File: config.mk
export PLATFORM = ihp-sg13g2
export DESIGN_NAME = keypad_encoder
export DESIGN_NICKNAME = d
export VERILOG_FILES = /design/src/rtl/keypad_encoder.sv
export SDC_FILE = /design/constraint.sdc
export NUM_CORES = 1
export LEC_CHECK = 0
export BUFFER_PORTS_ARGS = -buffer_cell sg13g2_buf_1
export CAP_MARGIN = 20
export CORE_UTILIZATION = 49
export CTS_BUF_LIST = sg13g2_buf_4
export DETAILED_ROUTE_END_ITERATION = 8
export PLACE_DENSITY = 0.7
export SLEW_MARGIN = 20
export SYNTH_ARGS = -nofsm -noshare
export SYNTH_HDL_FRONTEND = slang
export SYNTH_SLANG_ARGS = --single-unit
File: constraint.sdc
create_clock -name clk -period 1.4 [get_ports clk]
set_clock_uncertainty 0.1 [all_clocks]
set_input_delay 0.07 -clock clk [delete_from_list [all_inputs] [get_ports clk]]
set_output_delay 0.07 -clock clk [all_outputs]
set_load 0.05 [all_outputs]
File: src/rtl/keypad_encoder.sv
// keypad_encoder
// Scans a 4x3 matrix keypad, debounces presses and releases, and encodes the
// confirmed key into the 4-bit lock code (0-9 -> 0..9, * -> 10, # -> 11).
//
// Parameters:
//   SCAN_DIV      clocks per row slot (>= 2); one sample per slot
//   DEBOUNCE_CNT  consecutive matching samples to confirm a press or release (>= 1)
//
// Ports:
//   clk         single clock, rising edge
//   reset_1     synchronous, active-high reset
//   col_in      keypad columns, active-low, asynchronous to clk
//   row_out     row drive, active-low one-hot
//   Code_1      last confirmed key code (registered)
//   Valid_1     code strobe: one-clock pulse, or a level while held
//   key_held    high while a confirmed key is down
//   scan_state  current FSM state (0 = SCAN, 1 = DEBOUNCE, 2 = PRESSED)
//
// Build option:
//   KEYPAD_HOLD_EN  when defined, Valid_1 stays high from confirm until the key
//                   is released (falls together with key_held); otherwise
//                   Valid_1 is a single-clock pulse per confirmed press.
//
// Handshake: Code_1 is valid whenever Valid_1 is high; the consumer has no
// back-pressure (there is no ready), so each strobe must be taken when seen.
module keypad_encoder #(
  parameter int SCAN_DIV     = 16,
  parameter int DEBOUNCE_CNT = 4
) (
  input  logic       clk,
  input  logic       reset_1,
  input  logic [2:0] col_in,
  output logic [3:0] row_out,
  output logic [3:0] Code_1,
  output logic       Valid_1,
  output logic       key_held,
  output logic [1:0] scan_state
);

  localparam int DIV_W = (SCAN_DIV > 1) ? $clog2(SCAN_DIV) : 1;
  // Counters must be able to hold DEBOUNCE_CNT itself.
  localparam int CNT_W = $clog2(DEBOUNCE_CNT + 1);
  localparam logic [DIV_W-1:0] DIV_LAST = DIV_W'(SCAN_DIV - 1);
  localparam logic [CNT_W-1:0] CNT_LAST = CNT_W'(DEBOUNCE_CNT - 1);

  typedef enum logic [1:0] {
    ST_SCAN     = 2'd0,
    ST_DEBOUNCE = 2'd1,
    ST_PRESSED  = 2'd2
  } state_t;

  state_t           state, state_n;
  logic [1:0]       row, row_n;
  logic [1:0]       col, col_n;
  logic [DIV_W-1:0] div_cnt;
  logic [CNT_W-1:0] deb_cnt, deb_n;
  logic [CNT_W-1:0] rel_cnt, rel_n;
  logic [2:0]       sync_a, sync_b;
  logic [3:0]       code, code_n;
  logic             valid, valid_n;

  logic             sample;
  logic             single;
  logic [1:0]       col_idx;
  logic             latched_low;

  // Key label to lock code; row 3 holds * 0 # rather than a digit run.
  function automatic logic [3:0] encode(input logic [1:0] r, input logic [1:0] c);
    logic [3:0] res;
    if (r == 2'd3) begin
      case (c)
        2'd0:    res = 4'd10;
        2'd1:    res = 4'd0;
        default: res = 4'd11;
      endcase
    end else begin
      res = ({2'b00, r} * 4'd3) + {2'b00, c} + 4'd1;
    end
    return res;
  endfunction

  assign sample = (div_cnt == DIV_LAST);

  // Exactly one column pulled low on the synchronized columns.
  always_comb begin
    single  = 1'b1;
    col_idx = 2'd0;
    case (sync_b)
      3'b110:  col_idx = 2'd0;
      3'b101:  col_idx = 2'd1;
      3'b011:  col_idx = 2'd2;
      default: single  = 1'b0;
    endcase
  end

  always_comb begin
    case (col)
      2'd0:    latched_low = ~sync_b[0];
      2'd1:    latched_low = ~sync_b[1];
      default: latched_low = ~sync_b[2];
    endcase
  end

  // Next-state logic; every decision happens only on a sample cycle.
  always_comb begin
    state_n = state;
    row_n   = row;
    col_n   = col;
    deb_n   = deb_cnt;
    rel_n   = rel_cnt;
    code_n  = code;
`ifdef KEYPAD_HOLD_EN
    valid_n = valid;
`else
    valid_n = 1'b0;
`endif
    if (sample) begin
      case (state)
        ST_SCAN: begin
          if (single) begin
            col_n = col_idx;
            if (DEBOUNCE_CNT == 1) begin
              code_n  = encode(row, col_idx);
              valid_n = 1'b1;
              deb_n   = '0;
              state_n = ST_PRESSED;
            end else begin
              deb_n   = CNT_W'(1);
              state_n = ST_DEBOUNCE;
            end
          end else begin
            row_n = row + 2'd1;
          end
        end
        ST_DEBOUNCE: begin
          if (single && (col_idx == col)) begin
            if (deb_cnt >= CNT_LAST) begin
              code_n  = encode(row, col);
              valid_n = 1'b1;
              deb_n   = '0;
              state_n = ST_PRESSED;
            end else begin
              deb_n = deb_cnt + CNT_W'(1);
            end
          end else begin
            deb_n   = '0;
            row_n   = row + 2'd1;
            state_n = ST_SCAN;
          end
        end
        ST_PRESSED: begin
          // Only the latched column matters; other keys are ignored.
          if (!latched_low) begin
            if (rel_cnt >= CNT_LAST) begin
              rel_n   = '0;
              row_n   = row + 2'd1;
              state_n = ST_SCAN;
`ifdef KEYPAD_HOLD_EN
              valid_n = 1'b0;
`endif
            end else begin
              rel_n = rel_cnt + CNT_W'(1);
            end
          end else begin
            rel_n = '0;
          end
        end
        default: begin
          state_n = ST_SCAN;
        end
      endcase
    end
  end

  always_ff @(posedge clk) begin
    if (reset_1) begin
      state   <= ST_SCAN;
      row     <= 2'd0;
      col     <= 2'd0;
      div_cnt <= '0;
      deb_cnt <= '0;
      rel_cnt <= '0;
      sync_a  <= 3'b111;
      sync_b  <= 3'b111;
      code    <= 4'd0;
      valid   <= 1'b0;
    end else begin
      state   <= state_n;
      row     <= row_n;
      col     <= col_n;
      div_cnt <= sample ? '0 : div_cnt + DIV_W'(1);
      deb_cnt <= deb_n;
      rel_cnt <= rel_n;
      sync_a  <= col_in;
      sync_b  <= sync_a;
      code    <= code_n;
      valid   <= valid_n;
    end
  end

  always_comb begin
    case (row)
      2'd0:    row_out = 4'b1110;
      2'd1:    row_out = 4'b1101;
      2'd2:    row_out = 4'b1011;
      default: row_out = 4'b0111;
    endcase
  end

  assign Code_1     = code;
  assign Valid_1    = valid;
  assign key_held   = (state == ST_PRESSED);
  assign scan_state = state;

endmodule

==> results of run 1 <==
[where the power goes]
| part | switching (mW) | internal (mW) |
|---|---|---|
| Clock | 0.158 | 0.139 |
| Sequential | 0.00992 | 0.964 |
| Combinational | 0.0291 | 0.0219 |
| Total | 0.197 | 1.12 |
[worst max-delay path: stages (launching register included)]
cell and delay, ns:
sg13g2_dfrbpq_2 0.22, sg13g2_nand3b_1 0.17, sg13g2_or4_1 0.20, sg13g2_a221oi_1 0.17, sg13g2_buf_2 0.16, sg13g2_nand3_1 0.10, sg13g2_a21oi_1 0.09
[state kept, by name (all words and copies together) (netlist names)]
signal,cells
scan_state,2
deb_cnt,2
sync_b,3
col,2
div_cnt,4
row,2
sync_a,3
Code_1,4
Valid_1,1
rel_cnt,2
[routing by layer]
metal   global-route usage  up-vias  wire length, um
Metal5                   0        -                0
Metal4             0.00432        0              157
Metal3              0.0808       24             1700
Metal2               0.150      505             2270
Metal1                   -      643                -
[cells in the mapped netlist]
| cell type | n |
|---|---|
| sg13g2_o21ai_1 | 6 |
| sg13g2_dfrbpq_1 | 25 |
| sg13g2_nor2_1 | 18 |
| sg13g2_a22oi_1 | 4 |
| sg13g2_nor2b_1 | 7 |
| sg13g2_nand2_1 | 10 |
| sg13g2_and4_1 | 2 |
| sg13g2_buf_2 | 1 |
| sg13g2_nor4_1 | 2 |
| sg13g2_a21oi_1 | 14 |
| sg13g2_xor2_1 | 3 |
| sg13g2_a221oi_1 | 2 |
| sg13g2_tiehi | 1 |
| sg13g2_a21o_1 | 1 |
| sg13g2_nand4_1 | 3 |
| sg13g2_nor4_2 | 1 |
| sg13g2_inv_1 | 6 |
| sg13g2_buf_1 | 5 |
| sg13g2_nor3_1 | 4 |
| sg13g2_buf_8 | 2 |
| sg13g2_mux2_1 | 6 |
| sg13g2_and2_1 | 4 |
| sg13g2_nand3_1 | 5 |
| sg13g2_nor2_2 | 2 |
| sg13g2_nand3b_1 | 3 |
| sg13g2_xnor2_1 | 2 |
| sg13g2_nand2b_1 | 8 |
| sg13g2_or4_1 | 1 |
| sg13g2_or2_1 | 9 |
[how the worst min path moves through the flow]
stage                   start         to  slack [ns]  cells after the start
global placement    col_in[2]  sync_a[2]        0.13                      2
finish                reset_1  sync_b[1]        0.03                      2
global route          reset_1  sync_b[0]        0.04                      2
CTS                   reset_1  sync_b[1]        0.03                      2
floorplan           col_in[0]  sync_a[0]        0.08                      1
detailed placement  col_in[2]  sync_a[2]        0.13                      2
[area by class of cell]
cell class / count / area [um2] / share of cell area
sequential: 25 / 1230 / 0.414
multi-input combinational: 117 / 1170 / 0.394
timing repair buffer: 33 / 270 / 0.0909
tie: 25 / 181 / 0.0610
clock buffer: 5 / 72.6 / 0.0244
inverter: 6 / 32.7 / 0.0110
clock inverter: 3 / 16.3 / 0.00549
[cells by family after synthesis]
logic type             after synthesis  synth area share
AO/OA/AOI/OAI                       27             0.106
XOR/XNOR                             5            0.0288
buffers and inverters               14            0.0496
flip-flops                          25             0.485
multiplexers                         6            0.0431
other                                1           0.00288
AND/OR/NAND/NOR                     79             0.285
[cell usage in the layout, fill, tap and decap left out, types with 3 or more instances in the layout]
cell,count
sg13g2_a21oi_1,14
sg13g2_a22oi_1,4
sg13g2_and2_1,4
sg13g2_buf_1,28
sg13g2_buf_4,5
sg13g2_dfrbpq_1,22
sg13g2_dfrbpq_2,3
sg13g2_dlygate4sd3_1,3
sg13g2_inv_1,9
sg13g2_mux2_1,6
sg13g2_nand2_1,10
sg13g2_nand2b_1,8
sg13g2_nand3_1,5
sg13g2_nand3b_1,3
sg13g2_nand4_1,3
sg13g2_nor2_1,18
sg13g2_nor2b_1,6
sg13g2_nor3_1,4
sg13g2_o21ai_1,6
sg13g2_or2_1,9
sg13g2_tiehi,25
sg13g2_xor2_1,3
[repair_timing]
| action | 4_1_cts | 5_1_grt |
|---|---|---|
| setup buffers | 2 | 0 |
| gates resized for setup | 1 | 3 |
| hold buffers | 3 | 0 |
| setup endpoints to repair | 2 | 9 |
| pin swaps | 1 | 2 |
| hold endpoints to repair | 3 | 0 |
[per-stage QoR]
stage	utilization	power (mW)
finish	0.615	1.32
CTS	0.614	1.33
detailed placement	0.582	1.03
global placement	0.582	1.03
global route	0.615	1.37
floorplan	-	1.02
==> reports/summary.log, run 1 <==
INFO  worst_setup_path signal_arrival_time_at_the_worst_endpoint=1.29ns
INFO  worst_setup_path setup.worst_path.end_class=flip-flop
INFO  clocking       cts.clk_slew.worst_paths=0.05ns
INFO  worst_hold_path worst_min_delay_path_category=in2reg
INFO  final_layout   finalNonFillerCells=214
INFO  global_routing grt_pass1_wl=6.96mm
INFO  clocking       cts_root_buf=sg13g2_buf_4
INFO  worst_setup_path worst-r2r-setup-slack=0.08ns
INFO  final_layout   design_area=2970um2
INFO  timing         fin_crit=1.32ns
INFO  worst_setup_path r2r_end=Code_1[3]
INFO  final_layout   area_delta_synth_final=17.8%
INFO  place          detailed_place_hpwl=3.23mm
INFO  global_routing grt_max_degree=9
INFO  die            die_area=11400um2
INFO  timing         postLayoutSetupSlackWorst=0.0771ns
INFO  final_layout   final.fill_count=256
INFO  drt            wl=4.13mm
INFO  drt            drt-pass1-iter-count=4
INFO  worst_setup_path critPathLaunchType=flip-flop
INFO  clocking       cts_num_sinks=25
INFO  drt            num_vias=1172
INFO  place          place.detailed.instances=201
INFO  die            core_area=4830um2
INFO  worst_setup_path worst_r2r_path_depth=6
INFO  die            start_util=0.522
INFO  drt            avgViaCountPerCell=5.48
INFO  place          io_buffer_count=16
INFO  place          postPlaceCellArea=2810um2
INFO  timing         fmax=756MHz
INFO  timing         unrepaired_setup_endpoints_after_global_routing=no
INFO  pwr            power.density=444nW/um2
INFO  timing         setup_tns=0ns
INFO  die            number_of_placement_rows=18
INFO  pwr            vdd_drop_max=3.77mV
INFO  global_routing grt_antenna_before_repair=0
INFO  clocking       clk_path_buf_depth=2
INFO  worst_setup_path r2r_start=sync_b[2]
INFO  place          detailedPlace.worstSlack=0.00422ns
INFO  die            io_pins=17
INFO  clocking       ctsHtreeMaxLevel=2
INFO  drt            post_dr_wirelength_cell=19.3um
INFO  clocking       clock_latency_at_the_later_pin_of_the_worst_skew_pair=0.20ns
INFO  timing         pins_over_their_fanout_limit=0
INFO  logic_synthesis synth_seq_cells=25
INFO  worst_setup_path crit_end=Code_1[3]
INFO  timing         timing.max_slew.rel_slack=0.911
INFO  timing         hold_violations=0
INFO  logic_synthesis post_synthesis_cell_count=157
INFO  logic_synthesis syn-cell-area=2520um2
INFO  logic_synthesis synth_top_area_cell=sg13g2_dfrbpq_1
INFO  worst_setup_path crit_path_max_fanout=8
INFO  global_routing globalRouteOverflowTotal=0
INFO  drt            drt-initial-drc-count=68
INFO  worst_setup_path setup.worst_path.class=reg2reg
INFO  logic_synthesis synth_largest_type_area_fraction=0.485
INFO  global_routing gr-usage-all-layers=0.0565
INFO  final_layout   nets=218
INFO  timing         drv_slew=0
INFO  place          final_replace_weighted_congestion=0.455
INFO  run_status     run_status=completed
INFO  die            floorplan.die.height=107um
INFO  die            die_width=107um
INFO  die            tapcell.inserted=0
INFO  global_routing number_of_global_route_vias_before_repair=1176
INFO  logic_synthesis yosysUniqueCellTypes=29
INFO  flow_run       timing.max_cap.violations=0
INFO  logic_synthesis yosys_warnings=1
INFO  drt            drc=0
INFO  worst_setup_path cp_data_required_time=1.37ns
INFO  timing         final.hold.worst_slack=0.0285ns
INFO  timing         final.period_utilization=0.945
INFO  logic_synthesis avgSynthCellArea=16.1um2
INFO  timing         worst-slew-pin-transition=0.223ns
INFO  timing         setup_violations=0
INFO  clocking       clock_buffer_count_from_cts=5
INFO  clocking       cts_tree=done
INFO  final_layout   post_route_cells_drive_above_1_share=0.0654
INFO  pwr            power.leakage=128nW
INFO  worst_setup_path crit_start=sync_b[2]
INFO  drt            drtAntennaViolNets=0
INFO  final_layout   antennaDiodeCount=0
INFO  logic_synthesis synth_area_leaders=sg13g2_dfrbpq_1 (49%), sg13g2_nor2_1 (5.2%), sg13g2_a21oi_1 (5.0%)
INFO  logic_synthesis synth_sequential_area_ratio=0.485
(Power assumes the default switching activity.)
==> run 2, diff against run 1 <==
--- a/config.mk
+++ b/config.mk
@@ -5,12 +5,14 @@
 export SDC_FILE = /design/constraint.sdc
 export NUM_CORES = 1
 export LEC_CHECK = 0
+export ABC_AREA = 1
 export BUFFER_PORTS_ARGS = -buffer_cell sg13g2_buf_1
 export CAP_MARGIN = 20
 export CORE_UTILIZATION = 49
 export CTS_BUF_LIST = sg13g2_buf_4
 export DETAILED_ROUTE_END_ITERATION = 8
-export PLACE_DENSITY = 0.7
+export GPL_ROUTABILITY_DRIVEN = 0
+export PLACE_DENSITY = 0.71
 export SLEW_MARGIN = 20
 export SYNTH_ARGS = -nofsm -noshare
 export SYNTH_HDL_FRONTEND = slang
==> constraint.sdc (replaced) <==
create_clock -name clk -period 1.4 [get_ports clk]
set_clock_uncertainty 0.1 [all_clocks]
set_input_delay 0.14 -clock clk [delete_from_list [all_inputs] [get_ports clk]]
set_output_delay 0.14 -clock clk [all_outputs]
set_load 0.05 [all_outputs]
==> reports/summary.log, run 2 <==
INFO  run_status     run_status=completed
INFO  drt            drt-initial-drc-count=141 [+110%]
INFO  final_layout   layout_commonest_cell=sg13g2_nand2_1
INFO  clocking       cts_tree=done
INFO  clocking       ctsHtreeMaxLevel=2 [unchanged]
INFO  clocking       cts.clk_slew.worst_paths=0.05ns [about the same]
INFO  logic_synthesis post_synthesis_cell_count=178 [+13%]
INFO  clocking       clock_latency_at_the_later_pin_of_the_worst_skew_pair=0.20ns [about the same]
INFO  logic_synthesis syn-cell-area=2470um2 [-2.3%]
INFO  pwr            p_seq_frac=0.736 [about the same]
INFO  timing         postLayoutSetupSlackWorst=0.145ns [+0.0678 ns]
INFO  pwr            vdd_drop_max=4.42mV [+17%]
INFO  logic_synthesis yosys_most_used_dff=sg13g2_dfrbpq_1
INFO  worst_hold_path worst_min_delay_path_category=in2reg
INFO  timing         fmax=797MHz [+5.4%]
INFO  pwr            power.leakage=129nW [+0.94%]
INFO  pwr            netSwitchingFraction=0.148 [-0.00121]
INFO  logic_synthesis synth_sequential_area_ratio=0.497 [+0.0114]
INFO  global_routing globalRouteOverflowTotal=0 [unchanged]
INFO  timing         hold_violations=0 [unchanged]
INFO  global_routing grt_pass1_wl=7.09mm [+2.0%]
INFO  logic_synthesis yosysUniqueCellTypes=21 [-28%]
INFO  die            io_pins=17 [unchanged]
INFO  drt            wl=4.00mm [-3.1%]
INFO  worst_hold_path min_delay_path_depth=2 [unchanged]
INFO  logic_synthesis avgSynthCellArea=13.9um2 [-14%]
INFO  worst_setup_path setup.worst_path.end_class=flip-flop
INFO  die            number_of_placement_rows=18 [unchanged]
INFO  clocking       cts_root_buf=sg13g2_buf_4
INFO  logic_synthesis post_synth_most_frequent_cells=sg13g2_nand2_1 (34), sg13g2_nor2_1 (27), sg13g2_dfrbpq_1 (25), sg13g2_inv_1 (19), sg13g2_a21oi_1 (18)
INFO  flow_run       timing.max_cap.violations=0 [unchanged]
INFO  pwr            power.density=452nW/um2 [+1.8%]
INFO  logic_synthesis synth_area_leaders=sg13g2_dfrbpq_1 (50%), sg13g2_nand2_1 (10%), sg13g2_nor2_1 (7.9%)
INFO  logic_synthesis yosys_warnings=1 [unchanged]
INFO  drt            avgViaCountPerCell=5.20 [-5.0%]
INFO  timing         unrepaired_setup_endpoints_after_global_routing=no
INFO  place          detailedPlace.worstSlack=0.148ns [+0.144 ns]
INFO  clocking       clk_path_buf_depth=2 [unchanged]
INFO  final_layout   post_route_cells_drive_above_1_share=0.0776 [+0.0122]
INFO  global_routing grt_antenna_before_repair=0 [unchanged]
INFO  worst_setup_path r2r_start=sync_b[1]
INFO  timing         worst-slew-pin-transition=0.223ns [+0.000314 ns]
INFO  global_routing grt_max_degree=9 [unchanged]
INFO  final_layout   nets=236 [+8.3%]
INFO  timing         fin_crit=1.26ns [-0.0678 ns]
INFO  die            start_util=0.514 [-0.00854]
INFO  worst_setup_path r2r_end=scan_state[1]
INFO  final_layout   antennaDiodeCount=0 [unchanged]
INFO  worst_setup_path cp_data_required_time=1.38ns [about the same]
INFO  pwr            combinationalPowerShare=0.038 [about the same]
INFO  pwr            p_switching=0.194mW [-1.4%]
INFO  final_layout   layout.cells.most_common_list=sg13g2_nand2_1 (34), sg13g2_nor2_1 (26), sg13g2_dfrbpq_1 (25), sg13g2_tiehi (25), sg13g2_inv_1 (22)
INFO  clocking       cts_num_sinks=25 [unchanged]
INFO  timing         pins_over_their_fanout_limit=0 [unchanged]
INFO  clocking       clock_buffer_count_from_cts=5 [unchanged]
INFO  logic_synthesis synth_largest_type_area_fraction=0.497 [+0.0114]
INFO  final_layout   area_delta_synth_final=17.8% [about the same]
INFO  pwr            cell_internal_pwr=1.12mW [-0.47%]
INFO  timing         timing.max_slew.rel_slack=0.911 [about the same]
INFO  drt            post_dr_wirelength_cell=17.3um [-11%]
INFO  place          detailed_place_hpwl=3.07mm [-4.9%]
INFO  logic_synthesis synth_seq_cells=25 [unchanged]
INFO  place          io_buffer_count=16 [unchanged]
INFO  clocking       ctsResizeCount=0 [-1]
INFO  worst_setup_path setup.worst_path.class=reg2reg
INFO  timing         setup_violations=0 [unchanged]
INFO  pwr            clock_power_share=0.226 [+0.002]
INFO  timing         final.period_utilization=0.897 [-0.0484]
INFO  global_routing gr-usage-all-layers=0.0567 [+0.000179]
INFO  worst_setup_path crit_path_max_fanout=5 [-3]
INFO  logic_synthesis post-synth-top-count-cell=sg13g2_nand2_1
INFO  drt            drt-pass1-iter-count=4 [unchanged]
INFO  timing         drv_slew=0 [unchanged]
INFO  final_layout   design_area=2900um2 [-2.3%]
INFO  worst_hold_path hp-start=reset_1
INFO  timing         setup_tns=0ns [unchanged]
INFO  die            floorplan.die.height=106um [-0.78%]
INFO  place          postPlaceCellArea=2750um2 [-2.2%]
INFO  drt            num_vias=1207 [+3.0%]
INFO  global_routing number_of_global_route_vias_before_repair=1271 [+8.1%]
INFO  die            core_area=4800um2 [-0.68%]
INFO  worst_setup_path critPathLaunchType=flip-flop
INFO  die            die_width=106um [-0.78%]
INFO  drt            drtAntennaViolNets=0 [unchanged]
INFO  worst_setup_path worst_r2r_path_depth=9 [+3]
INFO  die            tapcell.inserted=0 [unchanged]
INFO  worst_setup_path signal_arrival_time_at_the_worst_endpoint=1.24ns [-0.05 ns]
INFO  die            die_area=11200um2 [-1.6%]
INFO  worst_hold_path min_delay_worst_endpoint=row[1]
INFO  logic_synthesis synth_top_area_cell=sg13g2_dfrbpq_1
INFO  worst_setup_path worst-r2r-setup-slack=0.14ns [+0.07 ns]
INFO  drt            drc=0 [unchanged]
==> run 2: cell count changes in the layout (fill, tap and decap cells not counted), sizes merged, moves of 6 or more <==
cell   change
buf        -8
inv       +16
mux2       -6
nand2     +29
nand3      +6
nor2       +9
or2        -9
==> run 2: per-layer routing <==
layer / routed length, um / up-vias / global-route usage
Metal5: 0 / - / 0
Metal4: 113 / 0 / 0
Metal3: 1760 / 20 / 0.0901
Metal2: 2130 / 522 / 0.143
Metal1: - / 665 / -
==> run 2: worst max path at each step <==
| stage | startpoint | endpoint | cells after the start |
|---|---|---|---|
| 2_1_floorplan | scan_state[1] | row[0] | 7 |
| 3_3_place_gp | sync_b[2] | Code_1[0] | 10 |
| 3_5_place_dp | sync_b[1] | Code_1[0] | 9 |
| 4_1_cts | sync_b[1] | Code_1[0] | 9 |
| 5_1_grt | sync_b[1] | scan_state[0] | 9 |
| 6_report | sync_b[1] | scan_state[1] | 9 |
==> run 2: power groups by stage <==
stage	clock [mW]	combinational, mW	sequential (mW)
final	0.297	0.0495	0.967
after global routing	0.334	0.0575	0.966
after CTS	0.305	0.0481	0.966
after detailed placement	0	0.0429	0.980
after floorplan	0	0.0329	0.978
after global placement	0	0.0418	0.979
==> run 2: cell type report <==
cell class	instances	area, um2
clock buffers	5	72.6
clock inverters	3	16.3
fillers	266	1900
inverters	22	132
multi-input cells	127	1070
flip-flops and latches	25	1220
tie cells	25	181
repair buffers	25	210
==> run 2: worst max-delay path: stages, from the launching register on <==
cell,delay [ns]
sg13g2_dfrbpq_1,0.24
sg13g2_nand2_2,0.08
sg13g2_nor2_1,0.10
sg13g2_nor2_1,0.06
sg13g2_nor2_1,0.12
sg13g2_nand3_1,0.20
sg13g2_nand2_1,0.10
sg13g2_nand2_1,0.06
sg13g2_nand2_1,0.05
sg13g2_nor2b_1,0.04
==> run 2: what timing repair did <==
| action | in CTS | in global routing |
|---|---|---|
| hold buffers | 3 | 0 |
| endpoints found under the setup margin | 0 | 1 |
| hold endpoints to repair | 3 | 0 |
| setup buffers | 0 | 2 |
==> run 2: kinds of logic after synthesis <==
group	Yosys count	synth area share
and+or+nand+nor	104	0.346
other	1	0.00294
DFF	25	0.497
buffers and inverters	25	0.0692
AOI/OAI and AO/OA	23	0.0853
==> run 2: per-stage QoR <==
stage	hold WS, ns	util	cells	power [mW]
floorplan	0.0978	-	202	1.01
detailed placement	0.160	0.573	219	1.02
CTS	0.0457	0.602	230	1.32
global placement	0.155	0.573	219	1.02
global route	0.0394	0.605	232	1.36
finish	0.0498	0.605	232	1.31
==> run 3, diff against run 2 <==
--- a/config.mk
+++ b/config.mk
@@ -5,14 +5,14 @@
 export SDC_FILE = /design/constraint.sdc
 export NUM_CORES = 1
 export LEC_CHECK = 0
-export ABC_AREA = 1
 export BUFFER_PORTS_ARGS = -buffer_cell sg13g2_buf_1
 export CAP_MARGIN = 20
 export CORE_UTILIZATION = 49
-export CTS_BUF_LIST = sg13g2_buf_4
+export CTS_BUF_LIST = sg13g2_buf_16
 export DETAILED_ROUTE_END_ITERATION = 8
 export GPL_ROUTABILITY_DRIVEN = 0
-export PLACE_DENSITY = 0.71
+export MAX_ROUTING_LAYER = Metal4
+export PLACE_DENSITY = 0.7
 export SLEW_MARGIN = 20
 export SYNTH_ARGS = -nofsm -noshare
 export SYNTH_HDL_FRONTEND = slang
==> reports/summary.log, run 3 (synthesis gave the netlist of run 1 again) <==
INFO  timing         pins_over_their_fanout_limit=0 [unchanged]
INFO  worst_setup_path crit_path_max_fanout=8 [+3]
INFO  die            io_pins=17 [unchanged]
INFO  clocking       cts_num_sinks=25 [unchanged]
INFO  worst_setup_path critPathLaunchType=flip-flop
INFO  worst_setup_path cp_data_required_time=1.30ns [-0.08 ns]
INFO  global_routing number_of_global_route_vias_before_repair=1216 [-4.3%]
INFO  final_layout   antennaDiodeCount=0 [unchanged]
INFO  global_routing grt_busiest_layer=Metal2
INFO  global_routing gr-usage-all-layers=0.0794 [+0.0228]
INFO  timing         final.hold.worst_slack=0.0670ns [+0.0172 ns]
INFO  drt            drtAntennaViolNets=0 [unchanged]
INFO  pwr            power=1.77mW [+34%]
INFO  drt            avgViaCountPerCell=5.68 [+9.1%]
INFO  final_layout   area_delta_synth_final=23.6%
INFO  worst_setup_path setup.worst_path.end_class=flip-flop
INFO  worst_setup_path cell_breakdown_of_the_critical_path=nand3b_1 -> or4_1 -> a221oi_1 -> buf_2 -> o21ai_1 -> a21oi_1
INFO  drt            drt-pass1-iter-count=4 [unchanged]
INFO  die            die_area=11400um2 [+1.6%]
INFO  pwr            vdd_drop_max=5.49mV [+24%]
INFO  timing         fmax=740MHz [-7.2%]
INFO  timing         drv_slew=0 [unchanged]
INFO  die            tapcell.inserted=0 [unchanged]
INFO  die            core_area=4830um2 [+0.68%]
INFO  timing         setup_violations=0 [unchanged]
INFO  die            number_of_placement_rows=18 [unchanged]
INFO  clocking       cts_root_buf=sg13g2_buf_16
INFO  clocking       clk_path_buf_depth=2 [unchanged]
INFO  timing         postLayoutSetupSlackWorst=0.0479ns [-0.0969 ns]
INFO  global_routing grt_max_degree=9 [unchanged]
INFO  place          detailedPlace.worstSlack=-0.00641ns [-0.155 ns]
INFO  flow_run       timing.max_cap.violations=0 [unchanged]
INFO  final_layout   layout_commonest_cell=sg13g2_buf_1
INFO  die            floorplan.die.height=107um [+0.79%]
INFO  drt            post_dr_wirelength_cell=19.6um [+14%]
INFO  drt            num_vias=1232 [+2.1%]
INFO  clocking       ctsHtreeMaxLevel=2 [unchanged]
INFO  global_routing grt_antenna_before_repair=0 [unchanged]
INFO  final_layout   nets=221 [-6.4%]
INFO  place          place.detailed.instances=205 [-6.4%]
INFO  drt            wl=4.26mm [+6.5%]
INFO  global_routing grt_pass1_wl=7.07mm [-0.31%]
INFO  final_layout   layout.cells.most_common_list=sg13g2_buf_1 (34), sg13g2_tiehi (25), sg13g2_dfrbpq_1 (24)
INFO  final_layout   post_route_cells_drive_above_1_share=0.0553 [-0.0223]
INFO  global_routing global_route.usage.metal2=0.157 [+0.0142]
INFO  die            die_width=107um [+0.79%]
INFO  global_routing globalRouteOverflowTotal=0 [unchanged]
INFO  run_status     run_status=completed
INFO  timing         hold_violations=0 [unchanged]
INFO  drt            drt-initial-drc-count=149 [+5.7%]
INFO  clocking       cts.clk_slew.worst_paths=0.02ns [-0.03 ns]
INFO  clocking       clock_buffer_count_from_cts=5 [unchanged]
INFO  worst_setup_path signal_arrival_time_at_the_worst_endpoint=1.25ns [about the same]
INFO  pwr            power.leakage=124nW [-3.5%]
INFO  die            start_util=0.522 [+0.00854]
INFO  timing         final.period_utilization=0.966 [+0.0692]
INFO  worst_setup_path critPathBufInv=1 [+1]
INFO  final_layout   finalNonFillerCells=217 [-6.5%]
INFO  timing         setup_tns=0ns [unchanged]
INFO  clocking       clock_latency_at_the_later_pin_of_the_worst_skew_pair=0.13ns [-0.07 ns]
INFO  drt            drc=0 [unchanged]
INFO  global_routing gr-usage-metal3=0.0808 [-0.00930]
INFO  place          io_buffer_count=16 [unchanged]
INFO  worst_hold_path worst_min_delay_path_category=in2reg
INFO  worst_setup_path critical_path.top_delay_family=simple AND/OR/NAND/NOR gates
INFO  clocking       cts_tree=done
INFO  timing         fin_crit=1.35ns [+0.0969 ns]
INFO  timing         timing.max_slew.rel_slack=0.909 [-0.00257]
INFO  pwr            power.density=566nW/um2 [+25%]
INFO  clocking       hold_buffers=0 [-3]
INFO  worst_setup_path setup.worst_path.class=reg2reg
INFO  place          detailed_place_hpwl=3.28mm [+6.6%]
INFO  worst_setup_path slowest_stage=sg13g2_dfrbpq_1
INFO  timing         worst-slew-pin-transition=0.229ns [+0.00644 ns]
INFO  final_layout   final.fill_count=246 [-7.5%]
INFO  worst_setup_path slowest_delay=0.22ns [-0.02 ns]
INFO  global_routing groute.layer.metal4.usage=0 [unchanged]
-- run 3: changes by cell type in the layout (fill, tap and decap cells not counted), sizes merged, moves of 4 or more --
cell / before / now
nand2: 39 / 10
buf: 27 / 41
mux2: 0 / 6
nor2: 29 / 20
a21oi: 18 / 14
inv: 25 / 9
nand3: 11 / 5
nor3: 9 / 4
or2: 0 / 9
-- run 3: report_power, final --
part	switching [mW]	internal, mW
Sequential	0.00612	0.969
Clock	0.209	0.526
Combinational	0.0351	0.0201
-- run 3: layer usage --
| metal | wire length [um] | part of all wire |
|---|---|---|
| Metal2 | 2410 | 0.56 |
| Metal3 | 1700 | 0.40 |
| Metal4 | 150 | 0.035 |
| Metal5 | 0 | 0 |
-- run 3: final timing paths --
| kind | from | endpoint | slack (ns) | cells past startpoint |
|---|---|---|---|---|
| hold / removal | col_in[2] | sync_a[2] | 0.07 | 2 |
| setup reg to reg | sync_b[2] | Code_1[2] | 0.05 | 6 |
| setup / recovery | sync_b[2] | Code_1[2] | 0.05 | 6 |
| hold reg to reg | sync_a[2] | sync_b[2] | 0.17 | 1 |
-- run 3: through the flow --
step	cell area (um2)	util
after floorplan	2700	-
after global placement	2840	0.588
after detailed placement	2840	0.588
after CTS	3100	0.642
after global routing	3120	0.645
final	3120	0.645
-- run 3: timing repair --
| action | in CTS | in global routing |
|---|---|---|
| endpoints found under the setup margin | 3 | 8 |
| resized for setup | 1 | 1 |
| pin swaps | 1 | 2 |
| setup buffers | 2 | 2 |
-- run 3: layout make-up --
class	count	area, um2	area share
Clock buffer	5	227	0.0727
Inverter	6	32.7	0.0105
Sequential cell	25	1230	0.393
Tie cell	25	181	0.0582
Multi-Input combinational cell	117	1170	0.375
Clock inverter	3	16.3	0.00524
Timing Repair Buffer	36	265	0.0849
-- run 3: worst reg2reg max path, stage by stage (launching register included) --
cell and delay (ns):
sg13g2_dfrbpq_1 0.22, sg13g2_nand3b_1 0.17, sg13g2_or4_1 0.20, sg13g2_a221oi_1 0.18, sg13g2_buf_2 0.16, sg13g2_o21ai_1 0.07, sg13g2_a21oi_1 0.11
